<file path="src/rtl/pp_accumulator_if.sv">
// rtl/pp_accumulator_if.sv - partial-product row stream and product result bundle
interface pp_accumulator_if #(
    parameter int WIDTH = 16
);
    logic [WIDTH-1:0]   pp_in;
    logic               pp_valid;
    logic               pp_ready;
    logic [2*WIDTH-1:0] prod;
    logic               prod_valid;
    logic               busy;

    modport master (
        output pp_in, pp_valid,
        input  pp_ready, prod, prod_valid, busy
    );

    modport slave (
        input  pp_in, pp_valid,
        output pp_ready, prod, prod_valid, busy
    );
endinterface

</file>
<file path="src/rtl/pp_accumulator.sv">
// rtl/pp_accumulator.sv - shift-add accumulator for partial-product rows with optional low-column truncation
module pp_accumulator #(
    parameter int WIDTH = 16,
    parameter int TRUNC = 0
) (
    input  logic             clk,
    input  logic             rst_n,
    input  logic             clr,
    pp_accumulator_if.slave  pp
);
    localparam int RW = $clog2(WIDTH);
    localparam logic [RW-1:0]      LAST_ROW = RW'(WIDTH - 1);
    localparam logic [2*WIDTH-1:0] MASK     = {(2*WIDTH){1'b1}} << TRUNC;

    typedef enum logic [1:0] {
        IDLE  = 2'd0,
        ACCUM = 2'd1,
        DONE  = 2'd2
    } state_t;

    state_t             state;
    state_t             state_nxt;
    logic [RW-1:0]      row;
    logic [2*WIDTH-1:0] acc;
    logic [2*WIDTH-1:0] prod_q;
    logic [2*WIDTH-1:0] term;
    logic               accept;
    logic               publish;

    assign accept  = pp.pp_valid && pp.pp_ready && !clr;
    assign term    = ({{WIDTH{1'b0}}, pp.pp_in} << row) & MASK;
    // The finished sum is visible in the DONE cycle itself so prod and its pulse coincide.
    assign publish = (state == DONE) && !clr;

    assign pp.pp_ready   = (state != DONE);
    assign pp.busy       = (state == ACCUM);
    assign pp.prod_valid = publish;
    assign pp.prod       = publish ? acc : prod_q;

    always_ff @(posedge clk or negedge rst_n) begin
        if (!rst_n) begin
            state <= IDLE;
        end else begin
            state <= state_nxt;
        end
    end

    always_comb begin
        state_nxt = state;
        if (clr) begin
            state_nxt = IDLE;
        end else begin
            case (state)
                IDLE:    if (accept) state_nxt = ACCUM;
                ACCUM:   if (accept && row == LAST_ROW) state_nxt = DONE;
                DONE:    state_nxt = IDLE;
                default: state_nxt = IDLE;
            endcase
        end
    end

    always_ff @(posedge clk or negedge rst_n) begin
        if (!rst_n) begin
            acc    <= '0;
            row    <= '0;
            prod_q <= '0;
        end else if (clr) begin
            acc <= '0;
            row <= '0;
        end else if (state == DONE) begin
            prod_q <= acc;
            acc    <= '0;
            row    <= '0;
        end else if (accept) begin
            acc <= acc + term;
            row <= row + RW'(1);
        end
    end
endmodule
</file>
<file path="src/flat_wrapper.sv">
// flat-port wrapper written by rule: the top's interface ports become plain ports
module pp_accumulator_flat 
#(
    parameter int WIDTH = 16,
    parameter int TRUNC = 0
)
  (clk, rst_n, clr, pp_pp_in, pp_pp_valid, pp_pp_ready, pp_prod, pp_prod_valid, pp_busy);
  pp_accumulator_if #(.WIDTH(WIDTH)) pp_i ();
  input  logic clk;
  input  logic rst_n;
  input  logic clr;
  input wire logic [$bits(pp_i.pp_in)-1:0] pp_pp_in;
  input wire logic [$bits(pp_i.pp_valid)-1:0] pp_pp_valid;
  output wire logic [$bits(pp_i.pp_ready)-1:0] pp_pp_ready;
  output wire logic [$bits(pp_i.prod)-1:0] pp_prod;
  output wire logic [$bits(pp_i.prod_valid)-1:0] pp_prod_valid;
  output wire logic [$bits(pp_i.busy)-1:0] pp_busy;
  assign pp_i.pp_in = pp_pp_in;
  assign pp_i.pp_valid = pp_pp_valid;
  assign pp_pp_ready = pp_i.pp_ready;
  assign pp_prod = pp_i.prod;
  assign pp_prod_valid = pp_i.prod_valid;
  assign pp_busy = pp_i.busy;
  pp_accumulator #(.WIDTH(WIDTH), .TRUNC(TRUNC)) u_core (.clk(clk), .rst_n(rst_n), .clr(clr), .pp(pp_i));
endmodule
</file>
<file path="config.mk">
export PLATFORM = ihp-sg13g2
export DESIGN_NAME = pp_accumulator_flat
export DESIGN_NICKNAME = d
export VERILOG_FILES = /design/src/rtl/pp_accumulator_if.sv /design/src/rtl/pp_accumulator.sv /design/src/flat_wrapper.sv
export SDC_FILE = /design/constraint.sdc
export NUM_CORES = 1
export LEC_CHECK = 0
export BUFFER_PORTS_ARGS = -buffer_cell sg13g2_buf_1
export CORE_MARGIN = 20
export CORE_UTILIZATION = 45
export DETAILED_ROUTE_END_ITERATION = 7
export SYNTH_ARGS = -nofsm -noshare
export SYNTH_HDL_FRONTEND = slang
export SYNTH_SLANG_ARGS = --single-unit
</file>
<file path="constraint.sdc">
create_clock -name clk -period 5.9 [get_ports clk]
set_input_delay 0.59 -clock clk [delete_from_list [all_inputs] [get_ports clk]]
set_output_delay 0.59 -clock clk [all_outputs]
set_load 0.02 [all_outputs]
</file>
==> results of run 1 <==
[logic make-up after synthesis]
logic type / count (synthesis) / synth area share [%]
XOR/XNOR: 59 / 8.42
AND/OR/NAND/NOR: 268 / 23.6
multiplexers: 83 / 18.0
buffers and inverters: 75 / 7.12
flip-flops: 70 / 33.7
AO/OA/AOI/OAI: 90 / 9.16
[registers in the layout, indices dropped and copies added, names as in the netlist]
signal / flops
u_core.acc: 32
u_core.prod_q: 32
u_core.row: 4
u_core.state: 2
[final cells by class]
class,count,area share [%]
Multi-Input combinational cell,500,54.2
Sequential cell,70,30.9
Clock buffer,17,6.75
Timing Repair Buffer,102,6.66
Inverter,21,1.05
Clock inverter,10,0.490
[worst max path at each step]
stage / from / to / slack [ns] / cells past startpoint
after floorplan: pp_pp_in[1] / u_core.acc[31] / 2.83 / 19
after global placement: u_core.row[0] / u_core.acc[31] / 2.37 / 20
after detailed placement: u_core.row[0] / u_core.acc[31] / 2.21 / 20
after CTS: u_core.row[0] / u_core.acc[31] / 2.20 / 20
after global routing: u_core.row[0] / u_core.acc[31] / 1.85 / 20
final: u_core.row[0] / u_core.acc[31] / 2.14 / 20
[report_power, final]
group | switching (uW) | total (uW) | internal, uW
clock network | 170 | 581 | 410
logic | 130 | 252 | 122
registers | 25.8 | 708 | 682
[placed cells by master, fill, tap and decap left out]
cell | netlist | layout
nor4_2 | 5 | 5
a21o_1 | 14 | 14
buf_8 | 2 | 1
mux2_2 | 2 | 2
a21oi_1 | 29 | 29
nor2_2 | 1 | 1
nor3_1 | 21 | 21
nor2_1 | 68 | 68
o21ai_1 | 25 | 25
nand3_1 | 26 | 26
dfrbpq_1 | 70 | 70
nand2b_1 | 7 | 7
and3_1 | 3 | 3
nand4_1 | 9 | 9
mux4_1 | 16 | 16
xor2_1 | 16 | 16
nor3_2 | 1 | 1
nor2b_1 | 19 | 19
inv_2 | 1 | 1
and2_1 | 27 | 27
a21oi_2 | 3 | 3
inv_1 | 20 | 30
a22oi_1 | 15 | 15
or4_1 | 2 | 2
a221oi_1 | 4 | 4
or3_1 | 5 | 5
nand2_2 | 2 | 2
nand3b_1 | 9 | 9
or2_1 | 10 | 10
mux2_1 | 65 | 65
xnor2_1 | 43 | 43
buf_1 | 32 | 102
nand2_1 | 48 | 48
nor4_1 | 3 | 3
buf_16 | 3 | 16
and4_1 | 2 | 2
[worst max-delay path: cells and delay by family (launching register included)]
kind	cells	cell delay [ns]
buffers and inverters	3	0.71
AND/OR/NAND/NOR	11	1.91
flip-flops	1	0.22
multiplexers	3	0.52
AO/OA/AOI/OAI	3	0.28
[through the flow]
| step | hold slack, ns | area, um2 | instances | utilization (%) | setup slack, ns |
|---|---|---|---|---|---|
| after floorplan | 0.288 | 10200 | 645 | - | 2.83 |
| after global placement | 0.306 | 10300 | 693 | 46.7 | 2.37 |
| after detailed placement | 0.309 | 10300 | 693 | 46.7 | 2.21 |
| after CTS | 0.319 | 11100 | 720 | 50.3 | 2.20 |
| after global routing | 0.329 | 11100 | 720 | 50.3 | 1.85 |
| final | 0.315 | 11100 | 720 | 50.3 | 2.14 |
[metal layers]
metal	routed length, um	share of wire (%)	GRT usage, %
Metal3	8540	46	11.8
Metal2	9900	53	17.1
Metal5	0	0	0
Metal4	330	1.8	0
==> impl_metrics.yaml, run 1 <==
min_path:
  holdPathStages: 1
  worstHoldStart: "u_core.prod_q[9]"
  min_to: "u_core.prod_q[9]"
  hp-class: "reg2reg"
global_route:
  grt_pass1_vias: 4747
  grt_pass1_wl_mm: 30.1
  grt_max_degree: 17
  grt_overflow: 0
  antenna_found_initial: 0
  track_usage_pct: 7.10
timing:
  setup_viol: 0
  fin_crit_sh_pct: 63.8
  setup_tns_ns: 0
  tightest_slew_ns: 0.396
  fanout_violations: 1
  fmax_ghz: 0.266
  slew_viol_final: 0
  finalClockSkew_ns: 0.00278
  finalHoldViolations: 0
  grt_setup_unrepaired: "false"
  max_slew_margin_pct: 84.2
  fin_crit_ns: 3.76
synthesis:
  ys_ff_latch: 70
  synth_fp_nets: 665
  yosysUniqueCellTypes: 38
  yosysTopAreaCellShare_pct: 33.7
  synth_common_cells: "70 x dfrbpq_1, 68 x nor2_1, 65 x mux2_1"
  synth_top_area_cell: "dfrbpq_1"
  avgSynthCellArea_um2: 15.8
  synthTopCellsByArea: "dfrbpq_1 34%, mux2_1 12%, xnor2_1 6.1%"
  syn_inst: 645
  synth_most_common_cell: "dfrbpq_1"
  syn-cell-area_mm2: 0.0102
  ys_warn_count: 1
  ys.flop_type: "dfrbpq_1"
  synth-seq-area-share_pct: 33.7
critical_path:
  reg2reg_from: "u_core.row[0]"
  path_class: "reg2reg"
  end_kind: "register"
  cp_max_fo: 8
  r2r_cells: 20
  r2r_end: "u_core.acc[31]"
  critPathRequiredTime_ns: 6.08
  path_cells: "buf_1 -> buf_1 -> buf_1 -> mux2_1 -> mux2_1 -> a22oi_1 -> nand2b_1 -> and2_1 -> nor4_2 -> nor4_1 -> nor4_2 -> nor3_1 -> nor4_2 -> nand4_1 -> and4_1 -> a21o_1 -> nand2_2 -> a21oi_1 -> nor3_2 -> mux2_1"
  rrSetupSlack_ns: 2.14
  start_kind: "register"
  worstPathArrival_ns: 3.94
  cpPeakStageDelay_ns: 0.28
  cp_slowest_cell: "nor4_2"
cts:
  htree_levels: 4
  cts_buffers: 17
  holdBufCountCts: 0
  postCtsSetupBuffers: 0
  clock_sinks: 70
  cts-resized-gates: 0
  cts-root-buf: "buf_8"
  clkTransAtPathRegs_ns: 0.03
  clk_latency_ns: 0.30
  cts_buffer_depth: 2
  cts_tree: "done"
route:
  post-route-drc-count: 0
  firstDrtPassIters: 4
  wl_per_cell_um: 26.1
  dr.first_iter.drc_count: 259
  antenna_left: 0
  routed-via-count: 4623
  via_per_inst: 6.42
  wl_mm: 18.8
pwr:
  power_uw: 1540
  leakage_uw: 0.747
  ir_drop_mv: 2.88
  power.density_mw_per_mm2: 139
place:
  dp_hpwl_mm: 15.0
  portBuffers: 54
  gp_congestion: 0.515
final_layout:
  diodes: 0
  area_delta_synth_final_pct: 9.20
  multi_input_area_mm2: 0.00602
  drive_gt1_share_pct: 4.44
  seq_area_mm2: 0.00343
  nFillCells: 1265
  nets: 732
floorplan:
  die-width_um: 190
  die_y_um: 190
  ios: 55
  core_area_mm2: 0.0221
  start_util_pct: 46.1
  rows: 39
  nWellTaps: 0
  die_area_mm2: 0.0362
flow_run:
  cap_violations: 0
run_status:
  violations: "fanout limit"
  status: "complete, but fails checks"
(Power assumes the default switching activity.)
==> run 2, diff against run 1 <==
ABC_AREA = 1   (was not set)
PLACE_DENSITY = 0.67   (was not set)
clock period = 3.3 ns   (was 5.9 ns; I/O delays follow)
==> run 2 against run 1 <==
- synthesized cell count increased by 6.4%
- global-route usage increased by 0.34 points
- routed wire length decreased by 5.4%
- clock skew increased by 0.0050 ns
- synthesized area decreased by 13%
- non-clock buffer count increased by 10
- die area decreased by 10%
- largest cell class unchanged
- utilization increased by 2.9 points
- critical path depth increased by 19
- via count increased by 3.7%
- the flow still finishes with violations (fanout limit)
- clock-buffer cell count unchanged
- worst hold slack got worse by 0.049 ns
==> impl_metrics.yaml, run 2 <==
run_status:
  status: "complete, but fails checks"
  violations: "fanout limit"
critical_path:
  end_kind: "register"
  cp_slowest_cell: "dfrbpq_2"
  critPathRequiredTime_ns: 3.47
  cp_max_fo: 8
  path_class: "reg2reg"
  worstPathArrival_ns: 3.27
  start_kind: "register"
  rrSetupSlack_ns: 0.20
  cpPeakStageDelay_ns: 0.21
  r2r_end: "u_core.acc[30]"
  r2r_cells: 39
  critical_path.most_common_cell: "nand2_2"
  reg2reg_from: "u_core.row[0]"
synthesis:
  syn-cell-area_mm2: 0.00887
  ys_warn_count: 1
  synth_top_area_cell: "dfrbpq_1"
  synth_most_common_cell: "nor2_1"
  synth_compound_area_share_pct: 16.9
  synthTopCellsByArea: "dfrbpq_1 39%, a21oi_1 8.4%, nor2_1 7.9%"
  synth_fp_nets: 706
  ys_ff_latch: 70
  yosysUniqueCellTypes: 32
  syn_inst: 686
  synth-simple-area-share_pct: 33.4
  ys.flop_type: "dfrbpq_1"
  avgSynthCellArea_um2: 12.9
  synth_common_cells: "97 x nor2_1, 87 x nand2_1, 82 x a21oi_1"
  synth-seq-area-share_pct: 38.7
  muxShareOfSynthArea_pct: 0.818
  synth_xor_area_share_pct: 1.64
  yosysTopAreaCellShare_pct: 38.7
  synth_comb_area_leader: "simple AND/OR/NAND/NOR gates"
floorplan:
  nWellTaps: 0
  core_area_mm2: 0.0191
  start_util_pct: 46.5
  rows: 36
  ios: 55
  die_y_um: 180
  die_area_mm2: 0.0325
  die-width_um: 180
place:
  place_ws_ns: 0.0855
  gp_congestion: 0.490
  dp_hpwl_mm: 14.3
  portBuffers: 54
cts:
  clk_latency_ns: 0.29
  cts_tree: "done"
  clkTransAtPathRegs_ns: 0.03
  cts_buffers: 17
  cts_buffer_depth: 2
  cts-root-buf: "buf_8"
  clock_sinks: 70
  htree_levels: 4
route:
  wl_mm: 17.8
  antenna_left: 0
  wl_per_cell_um: 22.4
  via_per_inst: 6.04
  routed-via-count: 4795
  firstDrtPassIters: 4
  post-route-drc-count: 0
  dr.first_iter.drc_count: 313
timing:
  finalHoldViolations: 0
  setup_ws_ns: 0.197
  slew_viol_final: 0
  setup_viol: 0
  fin_crit_ns: 3.10
  fin_crit_sh_pct: 94.0
  finalClockSkew_ns: 0.00778
  fmax_ghz: 0.322
  max_slew_margin_pct: 87.5
  grt_setup_unrepaired: "true"
  fanout_violations: 1
  tightest_slew_ns: 0.312
  setup_tns_ns: 0
global_route:
  grt_pass1_vias: 4554
  grt_overflow: 0
  track_usage_pct: 7.44
  antenna_found_initial: 0
  grt_max_degree: 17
  grt_pass1_wl_mm: 28.4
pwr:
  ir_drop_mv: 3.45
  power.density_mw_per_mm2: 263
  leakage_uw: 0.608
flow_run:
  cap_violations: 0
final_layout:
  nets: 806
  area_delta_synth_final_pct: 14.5
  top_regs: "u_core.acc (32), u_core.prod_q (32), u_core.row (4)"
  diodes: 0
  final_cell_mix: "107 x buf_1, 95 x nor2_1, 82 x a21oi_1, 82 x nand2_1, 70 x o21ai_1"
  mostFrequentLayoutCell: "buf_1"
  drive_gt1_share_pct: 10.8
min_path:
  hp-class: "in2async"
[run 2: cell types whose count changed after synthesis, sizes merged, moves of 16 or more]
cell	previous run	this run
nand2	50	128
xnor2	43	10
xor2	16	0
mux2	67	4
mux4	16	0
buf	54	31
o21ai	25	70
nand2b	7	30
and2	27	2
a21oi	32	84
inv	21	63
nor2	69	102
[run 2: how the worst max path moves through the flow]
stage,endpoint,cells past startpoint,from
floorplan,u_core.acc[30],41,u_core.row[0]
CTS,u_core.acc[30],38,u_core.row[0]
global route,u_core.acc[31],41,u_core.row[0]
detailed placement,u_core.acc[30],39,u_core.row[0]
global placement,u_core.acc[30],39,u_core.row[0]
finish,u_core.acc[30],39,u_core.row[0]
[run 2: where the power goes]
group          switching (uW)  internal, uW  total (uW)
clock network             306           733        1040
logic                     262           149         411
registers                12.9          1210        1230
[run 2: worst max-delay path, delay by kind of cell, from the launching register on]
kind / cells / cell delay, ns
and+or+nand+nor: 32 / 2.18
buffers and inverters: 4 / 0.27
DFF: 1 / 0.21
AOI/OAI and AO/OA: 2 / 0.19
xor gates and xnor gates: 1 / 0.11
[run 2: metal layers]
metal | routed length, um | track usage [%]
Metal2 | 9480 | 19.7
Metal3 | 7260 | 10.9
Metal4 | 995 | 0.206
Metal5 | 20 | 0
[run 2: logic make-up (layout without fill, tap and decap cells)]
| family | Yosys count | after routing |
|---|---|---|
| AOI/OAI and AO/OA | 161 | 161 |
| xor gates and xnor gates | 10 | 10 |
| buffers and inverters | 94 | 202 |
| DFF | 70 | 70 |
| muxes | 4 | 4 |
| and+or+nand+nor | 347 | 347 |
[run 2: cell type report]
type | instances | area [um2]
timing repair buffer | 112 | 847
multi-input combinational | 522 | 4710
fill | 1139 | 8920
inverter | 63 | 365
sequential | 70 | 3430
clock inverter | 10 | 54.4
clock buffer | 17 | 749
[run 2: repair_timing]
item | 4_1_cts | 5_1_grt
hold buffers | 0 | 0
setup buffers | 0 | 5
gates resized for setup | 0 | 17
setup endpoints to repair | 0 | 4
[run 2: through the flow]
stage	power [uW]	instances	area, um2	util [%]	hold WS (ns)
floorplan	1540	686	8870	-	0.282
global placement	1620	762	9250	48.5	0.289
detailed placement	1630	762	9250	48.5	0.294
CTS	2680	789	10100	52.7	0.259
global route	2790	794	10200	53.3	0.269
finish	2680	794	10200	53.3	0.266
==> run 3, diff against run 2 <==
CORE_ASPECT_RATIO = 0.5   (was not set)
HOLD_SLACK_MARGIN = 0.03   (was not set)
==> run 3 against run 2 <==
- the flow still finishes with violations (fanout limit)
- non-clock buffer count fell by 6
- critical path depth rose by 1
- via count fell by 5.4%
- routed wire length fell by 5.6%
- sequential power barely moved
- register-to-register slack improved by 0.12 ns
- largest power group unchanged
- highest routed layer is now Metal4
==> impl_metrics.yaml, run 3 (same netlist as run 2, synthesis figures left out) <==
global_route:
  grt_pass1_vias: 4615
  antenna_found_initial: 0
  grt_max_degree: 17
  grt_overflow: 0
  track_usage_pct: 6.88
  grt_pass1_wl_mm: 27.2
route:
  wl_mm: 16.8
  via_per_inst: 5.76
  dr.max_layer_used: "Metal4"
  routed-via-count: 4535
  antenna_left: 0
  firstDrtPassIters: 4
  drt-metal2-wl_mm: 8.71
  post-route-drc-count: 0
  dr.first_iter.drc_count: 210
  dr_wl_metal3_mm: 7.81
  metal4_length_um: 253
  wl_per_cell_um: 21.3
place:
  dp_hpwl_mm: 13.4
  place_ws_ns: 0.274
  gp_congestion: 0.489
  portBuffers: 54
critical_path:
  cpPeakStageDelay_ns: 0.23
  cp_max_fo: 8
  worstPathArrival_ns: 3.15
  path_delay_family: "simple AND/OR/NAND/NOR gates"
  rrSetupSlack_ns: 0.32
  end_kind: "register"
  start_kind: "register"
  path_depth: 40
  critPathCapture: "u_core.acc[31]"
  path_class: "reg2reg"
  cp_slowest_cell: "dfrbpq_2"
  r2r_end: "u_core.acc[31]"
  reg2reg_from: "u_core.row[0]"
  crit_start: "u_core.row[0]"
  critPathRequiredTime_ns: 3.47
  path_buf_inv: 3
  r2r_cells: 40
  critical_path.most_common_cell: "nand2_2"
pwr:
  power.density_mw_per_mm2: 264
  leakage_uw: 0.592
  power_uw: 2660
  ir_drop_mv: 9.30
cts:
  clkTransAtPathRegs_ns: 0.03
  clk_latency_ns: 0.31
  clock_sinks: 70
  cts-root-buf: "buf_8"
  cts_tree: "done"
  htree_levels: 4
  cts_buffer_depth: 2
  cts_buffers: 17
  holdBufCountCts: 0
timing:
  setup_ws_ns: 0.320
  tightest_slew_ns: 0.460
  finalClockSkew_ns: 0.0299
  fin_crit_sh_pct: 90.3
  fanout_violations: 1
  fmax_ghz: 0.336
  finalHoldViolations: 0
  setup_tns_ns: 0
  slew_viol_final: 0
  grt_setup_unrepaired: "false"
  fin_crit_ns: 2.98
  setup_viol: 0
  max_slew_margin_pct: 81.7
final_layout:
  fin_util_pct: 53.7
  multi_input_area_mm2: 0.00468
  nFillCells: 1116
  seq_area_mm2: 0.00343
  top_regs: "u_core.acc (32), u_core.prod_q (32), u_core.row (4)"
  nets: 800
  area_delta_synth_final_pct: 13.4
  drive_gt1_share_pct: 9.90
  final_cell_mix: "101 x buf_1, 97 x nor2_1, 87 x nand2_1"
  mostFrequentLayoutCell: "buf_1"
  diodes: 0
floorplan:
  core_area_mm2: 0.0187
  start_util_pct: 47.4
  ios: 55
  die-width_um: 239
  die_area_mm2: 0.0332
  rows: 25
  nWellTaps: 0
  die_y_um: 139
min_path:
  hp-class: "reg2reg"
run_status:
  status: "complete, but fails checks"
  violations: "fanout limit"
flow_run:
  cap_violations: 0
## run 3: area by class of cell
type | instances | share of cell area [%]
Timing Repair Buffer | 106 | 7.74
Clock buffer | 17 | 7.45
Clock inverter | 10 | 0.541
Inverter | 63 | 3.63
Sequential cell | 70 | 34.1
Multi-Input combinational cell | 522 | 46.5
## run 3: how the worst min path moves through the flow
| stage | depth (start not counted) | slack [ns] | to | from |
|---|---|---|---|---|
| 2_1_floorplan | 2 | 0.28 | u_core.acc[30] | u_core.acc[30] |
| 5_1_grt | 2 | 0.31 | u_core.prod_q[20] | u_core.prod_q[20] |
| 4_1_cts | 4 | 0.27 | u_core.state[0] | clr |
| 3_5_place_dp | 2 | 0.29 | u_core.prod_q[18] | u_core.prod_q[18] |
| 6_report | 2 | 0.30 | u_core.prod_q[20] | u_core.prod_q[20] |
| 3_3_place_gp | 2 | 0.29 | u_core.prod_q[0] | u_core.prod_q[0] |
## run 3: repair_timing
item                                    CTS  global route
gates resized for setup                   0             6
setup buffers                             0             1
endpoints found under the setup margin    0             3
hold endpoints to repair                  0             0
## run 3: stage by stage
step	hold slack [ns]	cells	cell area, um2
finish	0.297	788	10100
global placement	0.289	760	9240
detailed placement	0.292	760	9240
floorplan	0.282	686	8870
CTS	0.268	787	10000
global route	0.308	788	10100
## run 3: report_power, final
part / switching [uW] / total (uW) / internal, uW
clock network: 304 / 1040 / 734
registers: 13.6 / 1230 / 1210
logic: 253 / 395 / 143
total: 571 / 2660 / 2090
## run 3: per-layer routing
metal / global-route usage (%) / vias to the layer above
Metal5: 0 / -
Metal3: 12.1 / 53
Metal4: 0.0666 / 0
Metal2: 15.8 / 1995
Metal1: - / 2487
## run 3: worst reg2reg max path: cells and delay by family, from the launching register on
family | cells | stage delay, ns
compound gates | 2 | 0.27
buf+inv | 3 | 0.20
flops | 1 | 0.23
simple gates | 35 | 2.17
